`config.mk`:
```
export PLATFORM = ihp-sg13g2
export DESIGN_NAME = hazard_unit_mc
export DESIGN_NICKNAME = d
export VERILOG_FILES = /design/src/rtl/hazard_unit_mc.sv
export SDC_FILE = /design/constraint.sdc
export NUM_CORES = 1
export LEC_CHECK = 0
export ABC_AREA = 0
export BUFFER_PORTS_ARGS = -buffer_cell sg13g2_buf_2
export CORE_ASPECT_RATIO = 1.25
export CORE_MARGIN = 35
export CORE_UTILIZATION = 34
export DETAILED_ROUTE_END_ITERATION = 8
export GPL_ROUTABILITY_DRIVEN = 0
export HOLD_SLACK_MARGIN = 0.15
export PLACE_DENSITY_LB_ADDON = 0.12
export SYNTH_ARGS = -nofsm -noshare
export SYNTH_HDL_FRONTEND = slang
export SYNTH_SLANG_ARGS = --single-unit
```
`constraint.sdc`:
```
create_clock -name clk -period 1.3 [get_ports clk]
set_input_delay 0.065 -clock clk [delete_from_list [all_inputs] [get_ports clk]]
set_output_delay 0.065 -clock clk [all_outputs]
set_load 0.02 [all_outputs]
```
`src/rtl/hazard_unit_mc.sv`:
```
// hazard_unit_mc
//   Hazard unit for the brisc five-stage core (F, D, EX, C, WB). Drives the
//   forward selects for the two EX operands, every stage stall and flush, a
//   multi-cycle multiply sequencer and a saturating stall-cycle counter.
//
// Ports
//   clk, reset                 clock, synchronous active-high reset
//   rs1_D_in, rs2_D_in         D-stage source indices
//   rs1_used_D_in/rs2_used_D_in D instruction really reads that source
//   rs1_EX_in, rs2_EX_in       EX-stage source indices
//   rd_EX_in                   EX-stage destination index
//   is_mul_EX_in               EX instruction is a multiply
//   result_src_EX_in           FROM_CACHE marks a load in EX
//   rd_C_in, reg_write_C_in    C-stage destination and write enable
//   rd_WB_in, reg_write_WB_in  WB-stage destination and write enable
//   pc_src_in                  FROM_EX marks a taken branch/jump in EX
//   mem_stall_in               cache miss pending in C
//   fwd_src1_out, fwd_src2_out EX operand forward selects
//   stall_*_out, flush_*_out   per-stage stall and flush controls
//   mul_busy_out               multiply sequencer is in BUSY
//   stall_cycles_out           saturating count of cycles with stall_F_out=1

package hazard_unit_mc_pkg;
  typedef enum logic [1:0] {FROM_ALU = 2'd0, FROM_CACHE = 2'd1, FROM_LINK = 2'd2} result_src_e;
  typedef enum logic {FROM_PLUS4 = 1'b0, FROM_EX = 1'b1} pc_src_e;
  typedef enum logic [1:0] {NONE = 2'd0, FROM_C = 2'd1, FROM_WB = 2'd2} fwd_src_e;
endpackage

module hazard_unit_mc
  import hazard_unit_mc_pkg::*;
#(
  parameter int REG_BITS  = 5,
  parameter int MUL_LAT   = 4,
  parameter int PERF_BITS = 32
) (
  input  logic                 clk,
  input  logic                 reset,
  input  logic [REG_BITS-1:0]  rs1_D_in,
  input  logic [REG_BITS-1:0]  rs2_D_in,
  input  logic                 rs1_used_D_in,
  input  logic                 rs2_used_D_in,
  input  logic [REG_BITS-1:0]  rs1_EX_in,
  input  logic [REG_BITS-1:0]  rs2_EX_in,
  input  logic [REG_BITS-1:0]  rd_EX_in,
  input  logic                 is_mul_EX_in,
  input  result_src_e          result_src_EX_in,
  input  logic [REG_BITS-1:0]  rd_C_in,
  input  logic [REG_BITS-1:0]  rd_WB_in,
  input  logic                 reg_write_C_in,
  input  logic                 reg_write_WB_in,
  input  pc_src_e              pc_src_in,
  input  logic                 mem_stall_in,
  output fwd_src_e             fwd_src1_out,
  output fwd_src_e             fwd_src2_out,
  output logic                 stall_F_out,
  output logic                 stall_D_out,
  output logic                 stall_EX_out,
  output logic                 stall_C_out,
  output logic                 flush_D_out,
  output logic                 flush_EX_out,
  output logic                 flush_C_out,
  output logic                 flush_WB_out,
  output logic                 mul_busy_out,
  output logic [PERF_BITS-1:0] stall_cycles_out
);

  localparam int CNT_W = $clog2(MUL_LAT) + 1;
  localparam logic [CNT_W-1:0] CNT_LAST = CNT_W'(MUL_LAT - 1);

  typedef enum logic {IDLE = 1'b0, BUSY = 1'b1} mul_state_e;

  mul_state_e       state;
  logic [CNT_W-1:0] cnt;
  logic             mc;
  logic             lu;

  // C has priority over WB because it holds the younger result; x0 is never forwarded.
  function automatic fwd_src_e fwd_sel(input logic [REG_BITS-1:0] rs);
    if (rs != '0 && reg_write_C_in && rs == rd_C_in)
      return FROM_C;
    else if (rs != '0 && reg_write_WB_in && rs == rd_WB_in)
      return FROM_WB;
    else
      return NONE;
  endfunction

  always_comb begin
    fwd_src1_out = fwd_sel(rs1_EX_in);
    fwd_src2_out = fwd_sel(rs2_EX_in);
  end

  always_comb begin
    lu = (result_src_EX_in == FROM_CACHE) && (rd_EX_in != '0) &&
         ((rs1_used_D_in && rs1_D_in == rd_EX_in) ||
          (rs2_used_D_in && rs2_D_in == rd_EX_in));
  end

  // The multiply holds EX on its first cycle (while still IDLE) and on every
  // BUSY cycle except the last, giving MUL_LAT-1 stalled cycles in total.
  always_comb begin
    mc = 1'b0;
    if (state == IDLE)
      mc = is_mul_EX_in && (MUL_LAT > 1) && !mem_stall_in;
    else
      mc = (cnt != CNT_LAST);
  end

  // A cache miss freezes everything, so the branch stays in EX and its
  // flush is re-issued once the miss releases.
  always_comb begin
    stall_F_out  = 1'b0;
    stall_D_out  = 1'b0;
    stall_EX_out = 1'b0;
    stall_C_out  = 1'b0;
    flush_D_out  = 1'b0;
    flush_EX_out = 1'b0;
    flush_C_out  = 1'b0;
    flush_WB_out = 1'b0;
    if (mem_stall_in) begin
      stall_F_out  = 1'b1;
      stall_D_out  = 1'b1;
      stall_EX_out = 1'b1;
      stall_C_out  = 1'b1;
      flush_WB_out = 1'b1;
    end else if (mc) begin
      stall_F_out  = 1'b1;
      stall_D_out  = 1'b1;
      stall_EX_out = 1'b1;
      flush_C_out  = 1'b1;
    end else if (lu) begin
      stall_F_out  = 1'b1;
      stall_D_out  = 1'b1;
      flush_EX_out = 1'b1;
    end else if (pc_src_in == FROM_EX) begin
      flush_D_out  = 1'b1;
      flush_EX_out = 1'b1;
    end
  end

  // Multiply sequencer; a pending cache miss holds both state and count.
  always_ff @(posedge clk) begin
    if (reset) begin
      state <= IDLE;
      cnt   <= '0;
    end else if (!mem_stall_in) begin
      case (state)
        IDLE: begin
          if (mc) begin
            state <= BUSY;
            cnt   <= CNT_W'(1);
          end
        end
        BUSY: begin
          if (cnt == CNT_LAST) begin
            state <= IDLE;
            cnt   <= '0;
          end else begin
            cnt <= cnt + CNT_W'(1);
          end
        end
        default: begin
          state <= IDLE;
          cnt   <= '0;
        end
      endcase
    end
  end

  assign mul_busy_out = (state == BUSY);

  // Saturating stall-cycle counter.
  always_ff @(posedge clk) begin
    if (reset)
      stall_cycles_out <= '0;
    else if (stall_F_out && stall_cycles_out != {PERF_BITS{1'b1}})
      stall_cycles_out <= stall_cycles_out + PERF_BITS'(1);
  end

endmodule

```
Word level (Yosys, flattened, before mapping)
Cells that the tools add are included.
{ "op_classes": {"n_addsub": 2, "n_eq_ne": 11, "muxes": 24, "bitwise": 2, "n_reduce_logical": 20} }
{ "op_table": {"columns": ["op", "count"], "rows": [
  ["32-bit by 1-bit adder with 32-bit output, second input constant", 1],
  ["32-bit != test, second input constant", 1],
  ["5-bit == test", 6],
  ["1-bit 2-to-1 mux", 16],
  ["5-bit nonzero test", 3],
  ["1-bit logical AND", 14],
  ["2-bit 2-to-1 mux", 4],
  ["3-bit 2-to-1 mux", 2],
  ["3-bit one-hot mux with 2 select lines", 1],
  ["3-bit by 1-bit adder with 3-bit output, second input constant", 1],
  ["3-bit by 2-bit == test with 1-bit output, second input constant", 1],
  ["3-bit by 2-bit != test with 1-bit output, second input constant", 1],
  ["2-bit by 1-bit == test with 1-bit output, second input constant", 1],
  ["2-bit != test, second input constant", 1],
  ["1-bit NOT", 2],
  ["1-bit one-hot mux with 2 select lines", 1],
  ["2-bit AND reduction", 1],
  ["1-bit zero test", 1],
  ["1-bit logical OR", 1]
]} }
{ "word_totals": {"regBits": 36, "in_bits": 46, "out_inout_bits": 45, "word_cells": 62} }

Logic depth before layout (Yosys ltp)
Gate-level depths: netlist (run 1).
{ "logic_depth": {"depth_word": 8, "mapped_depth": 8, "ltp_nobuf": 6} }

Least setup slack after synthesis (run 1)
OpenSTA, ideal clock, no wires.
{ "synth_timing": {"path_type": "reg-to-reg", "start": "register stall_cycles_out[1]", "end": "register stall_cycles_out[8]", "setup_time_ns": 0.122, "arrival_time_ns": 1.271, "required_ns": 1.178, "slack_ns": -0.093, "path_stages_with_launch": 9, "n_path_buf": 2, "period_less_slack_ns": 1.393, "path_cell_list": "dfrbpq_1 -> and4_1 -> buf_8 -> nand3_1 -> buf_4 -> or4_1 -> and2_1 -> nand3_1 -> mux2_1"} }
{ "synth_via": {"elab_chain_len": 2, "word_cells_on_any_way": 3, "cone_classes": "add/sub (1); eq/ne (1); reduce/logical (1)"} }
{ "synth_rtl": {"columns": ["element", "line", "rtl"], "rows": [
  ["start, declared", "64", "output logic [PERF_BITS-1:0] stall_cycles_out"],
  ["start signal, assigned", "176", "stall_cycles_out <= stall_cycles_out + PERF_BITS'(1);"],
  ["branches (longest 2 deep; another with 32-bit by 1-bit adder with 32-bit output)", null, null]
]} }
Parallel ways; which one is timed is not known.
A chain may end at the register's enable or synchronous reset.

Final worst setup path (run 1)
{ "layout_timing": {"start": "register stall_cycles_out[19]", "end": "register stall_cycles_out[27]"} }
The elaborated chain is that of the path after synthesis.

==> results of run 1 <==
==> final timing paths <==
kind                                     start                           endpoint
max          stall_cycles_out[19]$_SDFFE_PP0P_  stall_cycles_out[27]$_SDFFE_PP0P_
min                               is_mul_EX_in                cnt[0]$_SDFFE_PP0P_
max reg2reg  stall_cycles_out[19]$_SDFFE_PP0P_  stall_cycles_out[27]$_SDFFE_PP0P_
min reg2reg                cnt[2]$_SDFFE_PP0P_                cnt[2]$_SDFFE_PP0P_
==> logic make-up after synthesis <==
group           after synthesis  share of synthesized area [%]
other cells                   1                          0.154
simple gates                147                           30.5
xor+xnor                     30                           9.22
flops                        36                           37.3
mux                          10                           3.84
buf+inv                      45                           7.26
compound gates               51                           11.7
==> power groups by stage <==
stage	Sequential (W)	Combinational [W]	Clock, W
2_1_floorplan	0.00154	0.000132	0
3_3_place_gp	0.00153	0.000272	0
3_5_place_dp	0.00153	0.000277	0
4_1_cts	0.00151	0.000289	0.000595
5_1_grt	0.00151	0.000330	0.000652
6_report	0.00152	0.000304	0.000573
==> critical path: stages (launching register included) <==
cell	delay (ns)
dfrbpq_2	0.19
nand4_1	0.15
buf_4	0.12
nor4_2	0.19
nand2_2	0.14
buf_2	0.12
nor3_2	0.09
nand3_1	0.12
a21oi_2	0.08
==> area by class of cell <==
type	count	area, um2
clock buffer	12	152
clock inverter	4	21.8
fill	845	6540
inverter	27	147
multi-input combinational	238	2770
sequential	36	1790
tie	36	261
timing repair buffer	188	1830
==> flip-flops by register name, indices dropped and copies added, names as in the netlist <==
name and count:
stall_cycles_out 32, mul_busy_out 1, cnt 3
==> per-stage QoR <==
stage	worst slack (ns)	hold WS [ns]	std cells	utilization, %	setup TNS [ns]
4_1_cts	-0.00793	0.153	533	49.4	-0.00812
5_1_grt	-0.118	0.149	541	51.6	-1.95
6_report	-0.0234	0.181	541	51.6	-0.0374
3_5_place_dp	-0.0581	0.272	505	46.9	-0.633
2_1_floorplan	0.00679	0.162	355	-	0
3_3_place_gp	-0.0138	0.263	505	46.9	-0.0487
==> synthesized netlist by cell type, types with 12 or more instances <==
| master | instances | area [um2] |
|---|---|---|
| dfrbpq_1 | 36 | 1760 |
| nand3_1 | 31 | 281 |
| inv_1 | 27 | 147 |
| a21oi_1 | 23 | 209 |
| a21o_1 | 18 | 229 |
| nand4_1 | 18 | 196 |
| xnor2_1 | 18 | 261 |
| nor2_1 | 17 | 123 |
| nor4_1 | 16 | 174 |
| nor2b_1 | 14 | 127 |
| nand2_1 | 13 | 94.3 |
| xor2_1 | 12 | 174 |
==> per-layer routing <==
metal   GRT usage (%)  up-vias
Metal2           12.1     1216
Metal5              0        -
Metal1              -     1568
Metal3           8.06       27
Metal4              0        0
==> timing repair <==
action                                  in CTS  in global routing
endpoints found under the hold margin        7                  0
hold buffers                                 4                  0
pin swaps                                    9                 47
resized for setup                           10                 35
setup buffers                                8                  8
gates cloned                                 0                  0
endpoints found under the setup margin      10                 32
==> results.py, run 1 <==
metrics = {
    "sta": {
        "worstMarginPinSlew_ns": 0.215,
        "worst_slack_ns": -0.0234,
        "rsz0062_at_grt": "yes",
        "slew_viol_final": 0,
        "fin_skew_ns": 0.00932,
        "finalSetupViolCount": 5,
        "slew_headroom_pct": 91.4,
        "fin_crit_sh_pct": 102,
        "period_needed_ns": 1.32,
        "maxClockFrequency_ghz": 0.756,
        "finalHoldViolations": 0,
        "drv_fanout": 0,
    },
    "global_route": {
        "grt_pass1_wl_mm": 19.6,
        "grt_antenna_before_repair": 0,
        "grt_max_degree": 9,
        "grt_usage_pct": 4.96,
        "overflow": 0,
        "grt_pass1_vias": 2863,
    },
    "place": {
        "portBuffers": 90,
        "hpwl_mm": 11.2,
        "detailed_place.area_mm2": 0.00634,
    },
    "hold_path": {
        "min_path_type": "input port to register",
        "whs_path_depth": 4,
    },
    "pwr": {
        "total_power_w": 0.00239,
        "p_switching_w": 0.000437,
        "cell_internal_pwr_w": 0.00196,
        "pwr-share-clk_pct": 23.9,
        "p_per_area_mw_per_mm2": 344,
        "vdd_drop_max_uv": 3610,
        "share_comb_of_total_power_pct": 12.7,
        "sw_frac_of_total_pct": 18.2,
        "pwr-share-seq_pct": 63.4,
        "p_leak_nw": 437,
    },
    "logic_synthesis": {
        "yosys_warnings": 1,
        "netlist_instances": 320,
        "ys.flop_type": "dfrbpq_1",
        "ys_ff_latch": 36,
        "synth_cell_types": 33,
        "synth.cell_area_mm2": 0.00472,
        "ys_seq_area_share_pct": 37.3,
        "syn_avg_cell_area_um2": 14.8,
    },
    "run": {
        "cap_violations": 0,
    },
    "drt": {
        "drtPass1Iterations": 4,
        "wl_metal2_mm": 7.37,
        "antenna_left": 0,
        "dr_wl_metal4_um": 135,
        "wl_mm": 13.4,
        "drtIter0Drc": 169,
        "drc": 0,
        "viasPerCell": 5.20,
        "vias": 2811,
        "highest_layer": "Metal4",
        "wire_per_inst_um": 24.7,
        "wl_metal3_mm": 5.87,
    },
    "worst_setup_path": {
        "rr_worst_depth": 8,
        "startpoint_type": "register",
        "critPathMaxFanout": 3,
        "endpoint_kind": "register",
        "rrSetupSlack_ns": -0.02,
        "cp.arrival_ns": 1.44,
        "worst-setup-path-type": "register to register",
        "worstPathRequired_ns": 1.42,
    },
    "status": {
        "status": "finished, violations left",
        "violations": "setup timing",
    },
    "die": {
        "dieArea_mm2": 0.0354,
        "rows": 34,
        "dieWidth_um": 175,
        "ios": 91,
        "die_h_um": 202,
        "core_mm2": 0.0135,
        "taps": 0,
        "start_util_pct": 35.0,
    },
    "clock_tree": {
        "ctsLongestPathBuffers": 2,
        "clock_sinks": 36,
        "clock_latency_ns": 0.24,
        "cts_buffers": 9,
        "cts_tree": "built",
        "clockRootBuffer": "buf_4",
        "clk_pin_slew_worst_paths_ns": 0.05,
        "htreeDepth": 3,
    },
    "cells_and_area": {
        "nets": 582,
        "final_area_mm2": 0.00697,
        "mostFrequentLayoutCells": "98 x buf_2, 72 x buf_1, 36 x tiehi, 31 x inv_1, 31 x nand3_1",
        "area_growth_syn_to_layout_pct": 47.5,
        "drive_gt1_share_pct": 30.9,
        "layout_commonest_cell": "buf_2",
        "insertedDiodeCount": 0,
    },
}
No activity file was read; power rests on OpenSTA's default activity.
==> run 2, diff against run 1 <==
- clock period: 1.3 -> 1.1 ns (I/O delays scaled with it)
==> run 2 against run 1 <==
The flow still finishes with violations (setup timing); critical path depth fell by 1; critical path type unchanged; critical endpoint is now stall_cycles_out[22]$_SDFFE_PP0P_; die area unchanged; sequential power is 18% higher; wire length increased by 3.8%; register-to-register slack worse by 0.14 ns.
==> results.py, run 2 (synthesis results as in run 1) <==
metrics = {
    "sta": {
        "drv_fanout": 0,
        "holdWs_ns": 0.213,
        "period_needed_ns": 1.27,
        "fin_skew_ns": 0.00799,
        "fin_crit_sh_pct": 115,
        "finalSetupViolCount": 35,
        "slew_headroom_pct": 91.6,
        "slew_viol_final": 0,
        "finalHoldViolations": 0,
        "rsz0062_at_grt": "yes",
        "worst_slack_ns": -0.165,
        "maxClockFrequency_ghz": 0.790,
        "worstMarginPinSlew_ns": 0.212,
    },
    "cells_and_area": {
        "top_register": "stall_cycles_out",
        "largest_reg_flops": 32,
        "mostFrequentLayoutCells": "100 x buf_2, 94 x buf_1, 36 x tiehi, 31 x inv_1, 31 x nand3_1",
        "nFillCells": 806,
        "final_core_util_pct": 54.5,
        "nets": 607,
        "final_area_mm2": 0.00737,
        "drive_gt1_share_pct": 34.1,
        "layout_commonest_cell": "buf_2",
        "area_growth_syn_to_layout_pct": 56.0,
        "insertedDiodeCount": 0,
    },
    "drt": {
        "vias": 2892,
        "drtIter0Drc": 139,
        "antenna_left": 0,
        "viasPerCell": 5.11,
        "wl_mm": 13.9,
        "drc": 0,
        "wire_per_inst_um": 24.5,
        "drtPass1Iterations": 4,
    },
    "worst_setup_path": {
        "endpoint_kind": "register",
        "cp.arrival_ns": 1.38,
        "worst_path_max_delay_cell": "dfrbpq_1",
        "cp_top_family": "simple AND/OR/NAND/NOR gates",
        "startpoint_type": "register",
        "worst-path-buf-inv": 1,
        "worstPathRequired_ns": 1.22,
        "worst-setup-path-type": "register to register",
        "crit_chain": "and4_1 -> nand3_1 -> buf_1 -> nor4_2 -> nand4_1 -> nor2b_1 -> mux2_1",
        "cpPeakStageDelay_ns": 0.18,
        "critPathMaxFanout": 3,
    },
    "die": {
        "core_mm2": 0.0135,
        "ios": 91,
        "rows": 34,
        "dieArea_mm2": 0.0354,
        "taps": 0,
        "dieWidth_um": 175,
        "start_util_pct": 35.0,
        "die_h_um": 202,
    },
    "clock_tree": {
        "cts_tree": "built",
        "clockRootBuffer": "buf_4",
        "clk_pin_slew_worst_paths_ns": 0.04,
        "ctsLongestPathBuffers": 2,
        "htreeDepth": 3,
        "cts_buffers": 9,
        "clock_latency_ns": 0.23,
        "clock_sinks": 36,
    },
    "run": {
        "cap_violations": 0,
    },
    "pwr": {
        "p_leak_nw": 422,
        "p_per_area_mw_per_mm2": 388,
        "vdd_drop_max_uv": 12000,
    },
    "global_route": {
        "grt_antenna_before_repair": 0,
        "overflow": 0,
        "grt_pass1_vias": 2963,
        "grt_usage_pct": 5.14,
        "grt_max_degree": 9,
        "grt_pass1_wl_mm": 20.6,
    },
    "status": {
        "status": "finished, violations left",
        "violations": "setup timing",
    },
    "place": {
        "dp_slack_ns": -0.210,
        "hpwl_mm": 11.6,
        "portBuffers": 90,
        "detailed_place.area_mm2": 0.00654,
    },
    "hold_path": {
        "min_path_type": "input port to register",
    },
}
[run 2: cell count changes in the layout (fill, tap and decap cells not counted), moves of 3 or more]
cell,delta
nor4_1,-3
buf_1,+22
nor4_2,+3
buf_16,+4
a21oi_2,+4
dfrbpq_1,-10
dfrbpq_2,+10
a21oi_1,-4
[run 2: worst paths after layout]
kind                                      from                           endpoint  slack (ns)  cells past startpoint
max reg2reg  stall_cycles_out[11]$_SDFFE_PP0P_  stall_cycles_out[22]$_SDFFE_PP0P_       -0.17                      7
min reg2reg                cnt[2]$_SDFFE_PP0P_                cnt[2]$_SDFFE_PP0P_        0.30                      2
max          stall_cycles_out[11]$_SDFFE_PP0P_  stall_cycles_out[22]$_SDFFE_PP0P_       -0.17                      7
min                               is_mul_EX_in                cnt[0]$_SDFFE_PP0P_        0.21                      5
[run 2: area by class of cell]
type | instances | area (um2) | area share, %
inverters | 27 | 147 | 2.00
clock buffers | 12 | 152 | 2.07
tie cells | 36 | 261 | 3.55
flip-flops and latches | 36 | 1800 | 24.5
multi-input cells | 238 | 2840 | 38.6
clock inverters | 4 | 21.8 | 0.296
repair buffers | 213 | 2140 | 29.0
[run 2: power by group]
part,internal [W],switching (W)
registers,0.00179,0.00000418
clock network,0.000341,0.000328
logic,0.000212,0.000183
total,0.00234,0.000516
[run 2: per-stage QoR]
| stage | total power [W] | setup TNS (ns) | instances |
|---|---|---|---|
| after floorplan | 0.00198 | -3.49 | 355 |
| after global placement | 0.00214 | -4.69 | 519 |
| after detailed placement | 0.00215 | -5.24 | 519 |
| after global routing | 0.00297 | -6.74 | 566 |
| after CTS | 0.00287 | -3.94 | 550 |
| final | 0.00286 | -3.92 | 566 |
[run 2: layer usage]
metal	routed length [um]	global-route usage, %	share of wire [%]	vias to the layer above
Metal1	-	-	-	1621
Metal5	0	0	0	-
Metal3	5910	8.16	43	32
Metal2	7780	12.8	56	1239
Metal4	198	0	1.4	0
[run 2: timing repair]
action	in CTS	in global routing
endpoints found under the setup margin	36	37
hold endpoints to repair	8	0
setup buffers	13	16
gates resized for setup	26	28
hold buffers	3	0
pin swaps	27	33
[run 2: worst min-delay path: cells and delay by family]
kind                   cells  cell delay, ns
AOI/OAI and AO/OA          1            0.07
buffers and inverters      2            0.13
and+or+nand+nor            2            0.15
==> run 3, diff against run 2 <==
- PLACE_DENSITY: default -> 0.69
- PLACE_DENSITY_LB_ADDON: 0.12 -> default
==> run 3 against run 2 <==
The flow still finishes with violations (setup timing); clock power grew 0.6%; largest cell class unchanged; fmax shrank 1.9%; sequential cell count is the same; final area grew 0.64%; utilization grew 0.35 points.
==> results.py, run 3 (synthesis results as in run 1) <==
metrics = {
    "clock_tree": {
        "cts_tree": "built",
        "htreeDepth": 3,
        "clockRootBuffer": "buf_4",
        "clk_pin_slew_worst_paths_ns": 0.04,
        "cts_buffers": 9,
        "ctsLongestPathBuffers": 2,
        "clock_sinks": 36,
        "clock_latency_ns": 0.23,
    },
    "die": {
        "die_h_um": 202,
        "dieWidth_um": 175,
        "rows": 34,
        "ios": 91,
        "dieArea_mm2": 0.0354,
        "core_mm2": 0.0135,
        "taps": 0,
        "start_util_pct": 35.0,
    },
    "drt": {
        "drc": 0,
        "viasPerCell": 5.22,
        "vias": 2952,
        "wl_mm": 13.5,
        "drtPass1Iterations": 4,
        "drtIter0Drc": 227,
        "wire_per_inst_um": 23.9,
        "antenna_left": 0,
    },
    "hold_path": {
        "whs_path_depth": 5,
        "hp-start": "is_mul_EX_in",
        "worst_hold_path.endpoint": "cnt[0]$_SDFFE_PP0P_",
        "min_path_type": "input port to register",
    },
    "worst_setup_path": {
        "path_depth": 8,
        "startpoint_type": "register",
        "rr_worst_depth": 8,
        "worst_path_max_delay_cell": "and3_2",
        "cp_top_family": "simple AND/OR/NAND/NOR gates",
        "worst-setup-path-type": "register to register",
        "cp.arrival_ns": 1.39,
        "cpPeakStageDelay_ns": 0.23,
        "r2r-end": "stall_cycles_out[10]$_SDFFE_PP0P_",
        "crit_chain": "nand4_1 -> buf_4 -> nor4_2 -> and3_2 -> buf_2 -> nor3_2 -> a21o_1 -> a21oi_2",
        "critPathMaxFanout": 3,
        "r2r_start": "stall_cycles_out[20]$_SDFFE_PP0P_",
        "worst-path-buf-inv": 2,
        "rrSetupSlack_ns": -0.19,
        "worstPathRequired_ns": 1.20,
        "endpoint_kind": "register",
    },
    "global_route": {
        "grt_usage_pct": 5.07,
        "use_metal2_pct": 13.8,
        "grt_pass1_wl_mm": 20.1,
        "grt_antenna_before_repair": 0,
        "busiest_layer": "Metal2",
        "overflow": 0,
        "use_metal4_pct": 0,
        "grt_use_metal3_pct": 7.14,
        "grt_max_degree": 9,
        "grt_pass1_vias": 2924,
    },
    "cells_and_area": {
        "nets": 606,
        "nFillCells": 794,
        "mostFrequentLayoutCells": "100 x buf_2, 88 x buf_1, 36 x tiehi, 31 x inv_1, 31 x nand3_1",
        "insertedDiodeCount": 0,
        "drive_gt1_share_pct": 34.7,
        "largest_reg_flops": 32,
        "area_growth_syn_to_layout_pct": 57.0,
        "layout_commonest_cell": "buf_2",
        "final_core_util_pct": 54.9,
        "top_register": "stall_cycles_out",
    },
    "sta": {
        "drv_fanout": 0,
        "fin_crit_sh_pct": 117,
        "fin_setup_tns_ns": -4.63,
        "rsz0062_at_grt": "yes",
        "maxClockFrequency_ghz": 0.776,
        "finalSetupViolCount": 35,
        "holdWs_ns": 0.229,
        "finalHoldViolations": 0,
        "slew_headroom_pct": 91.0,
        "slew_viol_final": 0,
        "period_needed_ns": 1.29,
        "worst_slack_ns": -0.189,
        "worstMarginPinSlew_ns": 0.226,
        "fin_skew_ns": 0.00775,
    },
    "status": {
        "violations": "setup timing",
        "status": "finished, violations left",
    },
    "pwr": {
        "p_leak_nw": 423,
        "p_per_area_mw_per_mm2": 387,
        "vdd_drop_max_uv": 5860,
    },
    "place": {
        "dp_slack_ns": -0.233,
        "portBuffers": 90,
        "hpwl_mm": 11.2,
    },
    "run": {
        "cap_violations": 0,
    },
}
-- run 3: routing by layer --
| metal | part of all wire [%] | vias to the layer above | wire length, um |
|---|---|---|---|
| Metal1 | - | 1617 | - |
| Metal2 | 59 | 1257 | 7920 |
| Metal3 | 38 | 76 | 5120 |
| Metal4 | 3.3 | 2 | 446 |
| Metal5 | 0.21 | - | 29 |
-- run 3: final cells by class --
class / instances / area, um2 / area share (%)
timing repair buffer: 212 / 2200 / 29.6
clock inverter: 4 / 21.8 / 0.294
clock buffer: 12 / 152 / 2.06
sequential: 36 / 1810 / 24.4
multi-input combinational: 238 / 2830 / 38.2
tie: 36 / 261 / 3.52
inverter: 27 / 147 / 1.98
-- run 3: tightest hold or removal path: stages --
cell      delay (ns)
buf_2           0.07
or2_1           0.11
buf_1           0.07
nand2_1         0.05
a221oi_1        0.06
-- run 3: through the flow --
step | power, W | cells | instance area (um2)
5_1_grt | 0.00299 | 565 | 7410
6_report | 0.00287 | 565 | 7410
3_5_place_dp | 0.00215 | 523 | 6570
4_1_cts | 0.00289 | 560 | 7230
2_1_floorplan | 0.00198 | 355 | 5100
3_3_place_gp | 0.00214 | 523 | 6570
-- run 3: worst max-delay path by stage --
stage	from	endpoint	slack [ns]
2_1_floorplan	stall_cycles_out[0]$_SDFFE_PP0P_	stall_cycles_out[8]$_SDFFE_PP0P_	-0.19
3_3_place_gp	rd_EX_in[4]	stall_cycles_out[2]$_SDFFE_PP0P_	-0.19
3_5_place_dp	rd_EX_in[2]	stall_cycles_out[5]$_SDFFE_PP0P_	-0.23
4_1_cts	stall_cycles_out[20]$_SDFFE_PP0P_	stall_cycles_out[12]$_SDFFE_PP0P_	-0.19
5_1_grt	stall_cycles_out[11]$_SDFFE_PP0P_	stall_cycles_out[22]$_SDFFE_PP0P_	-0.28
6_report	stall_cycles_out[20]$_SDFFE_PP0P_	stall_cycles_out[10]$_SDFFE_PP0P_	-0.19
-- run 3: power breakdown --
part           internal, W  switching, W
registers          0.00179    0.00000456
logic             0.000216      0.000183
clock network     0.000341      0.000332
total              0.00235      0.000519
-- run 3: what timing repair did --
item / 4_1_cts / 5_1_grt
pin swaps: 28 / 16
setup buffers: 17 / 5
setup endpoints to repair: 35 / 37
hold buffers: 4 / 0
endpoints found under the hold margin: 7 / 0
gates resized for setup: 33 / 24
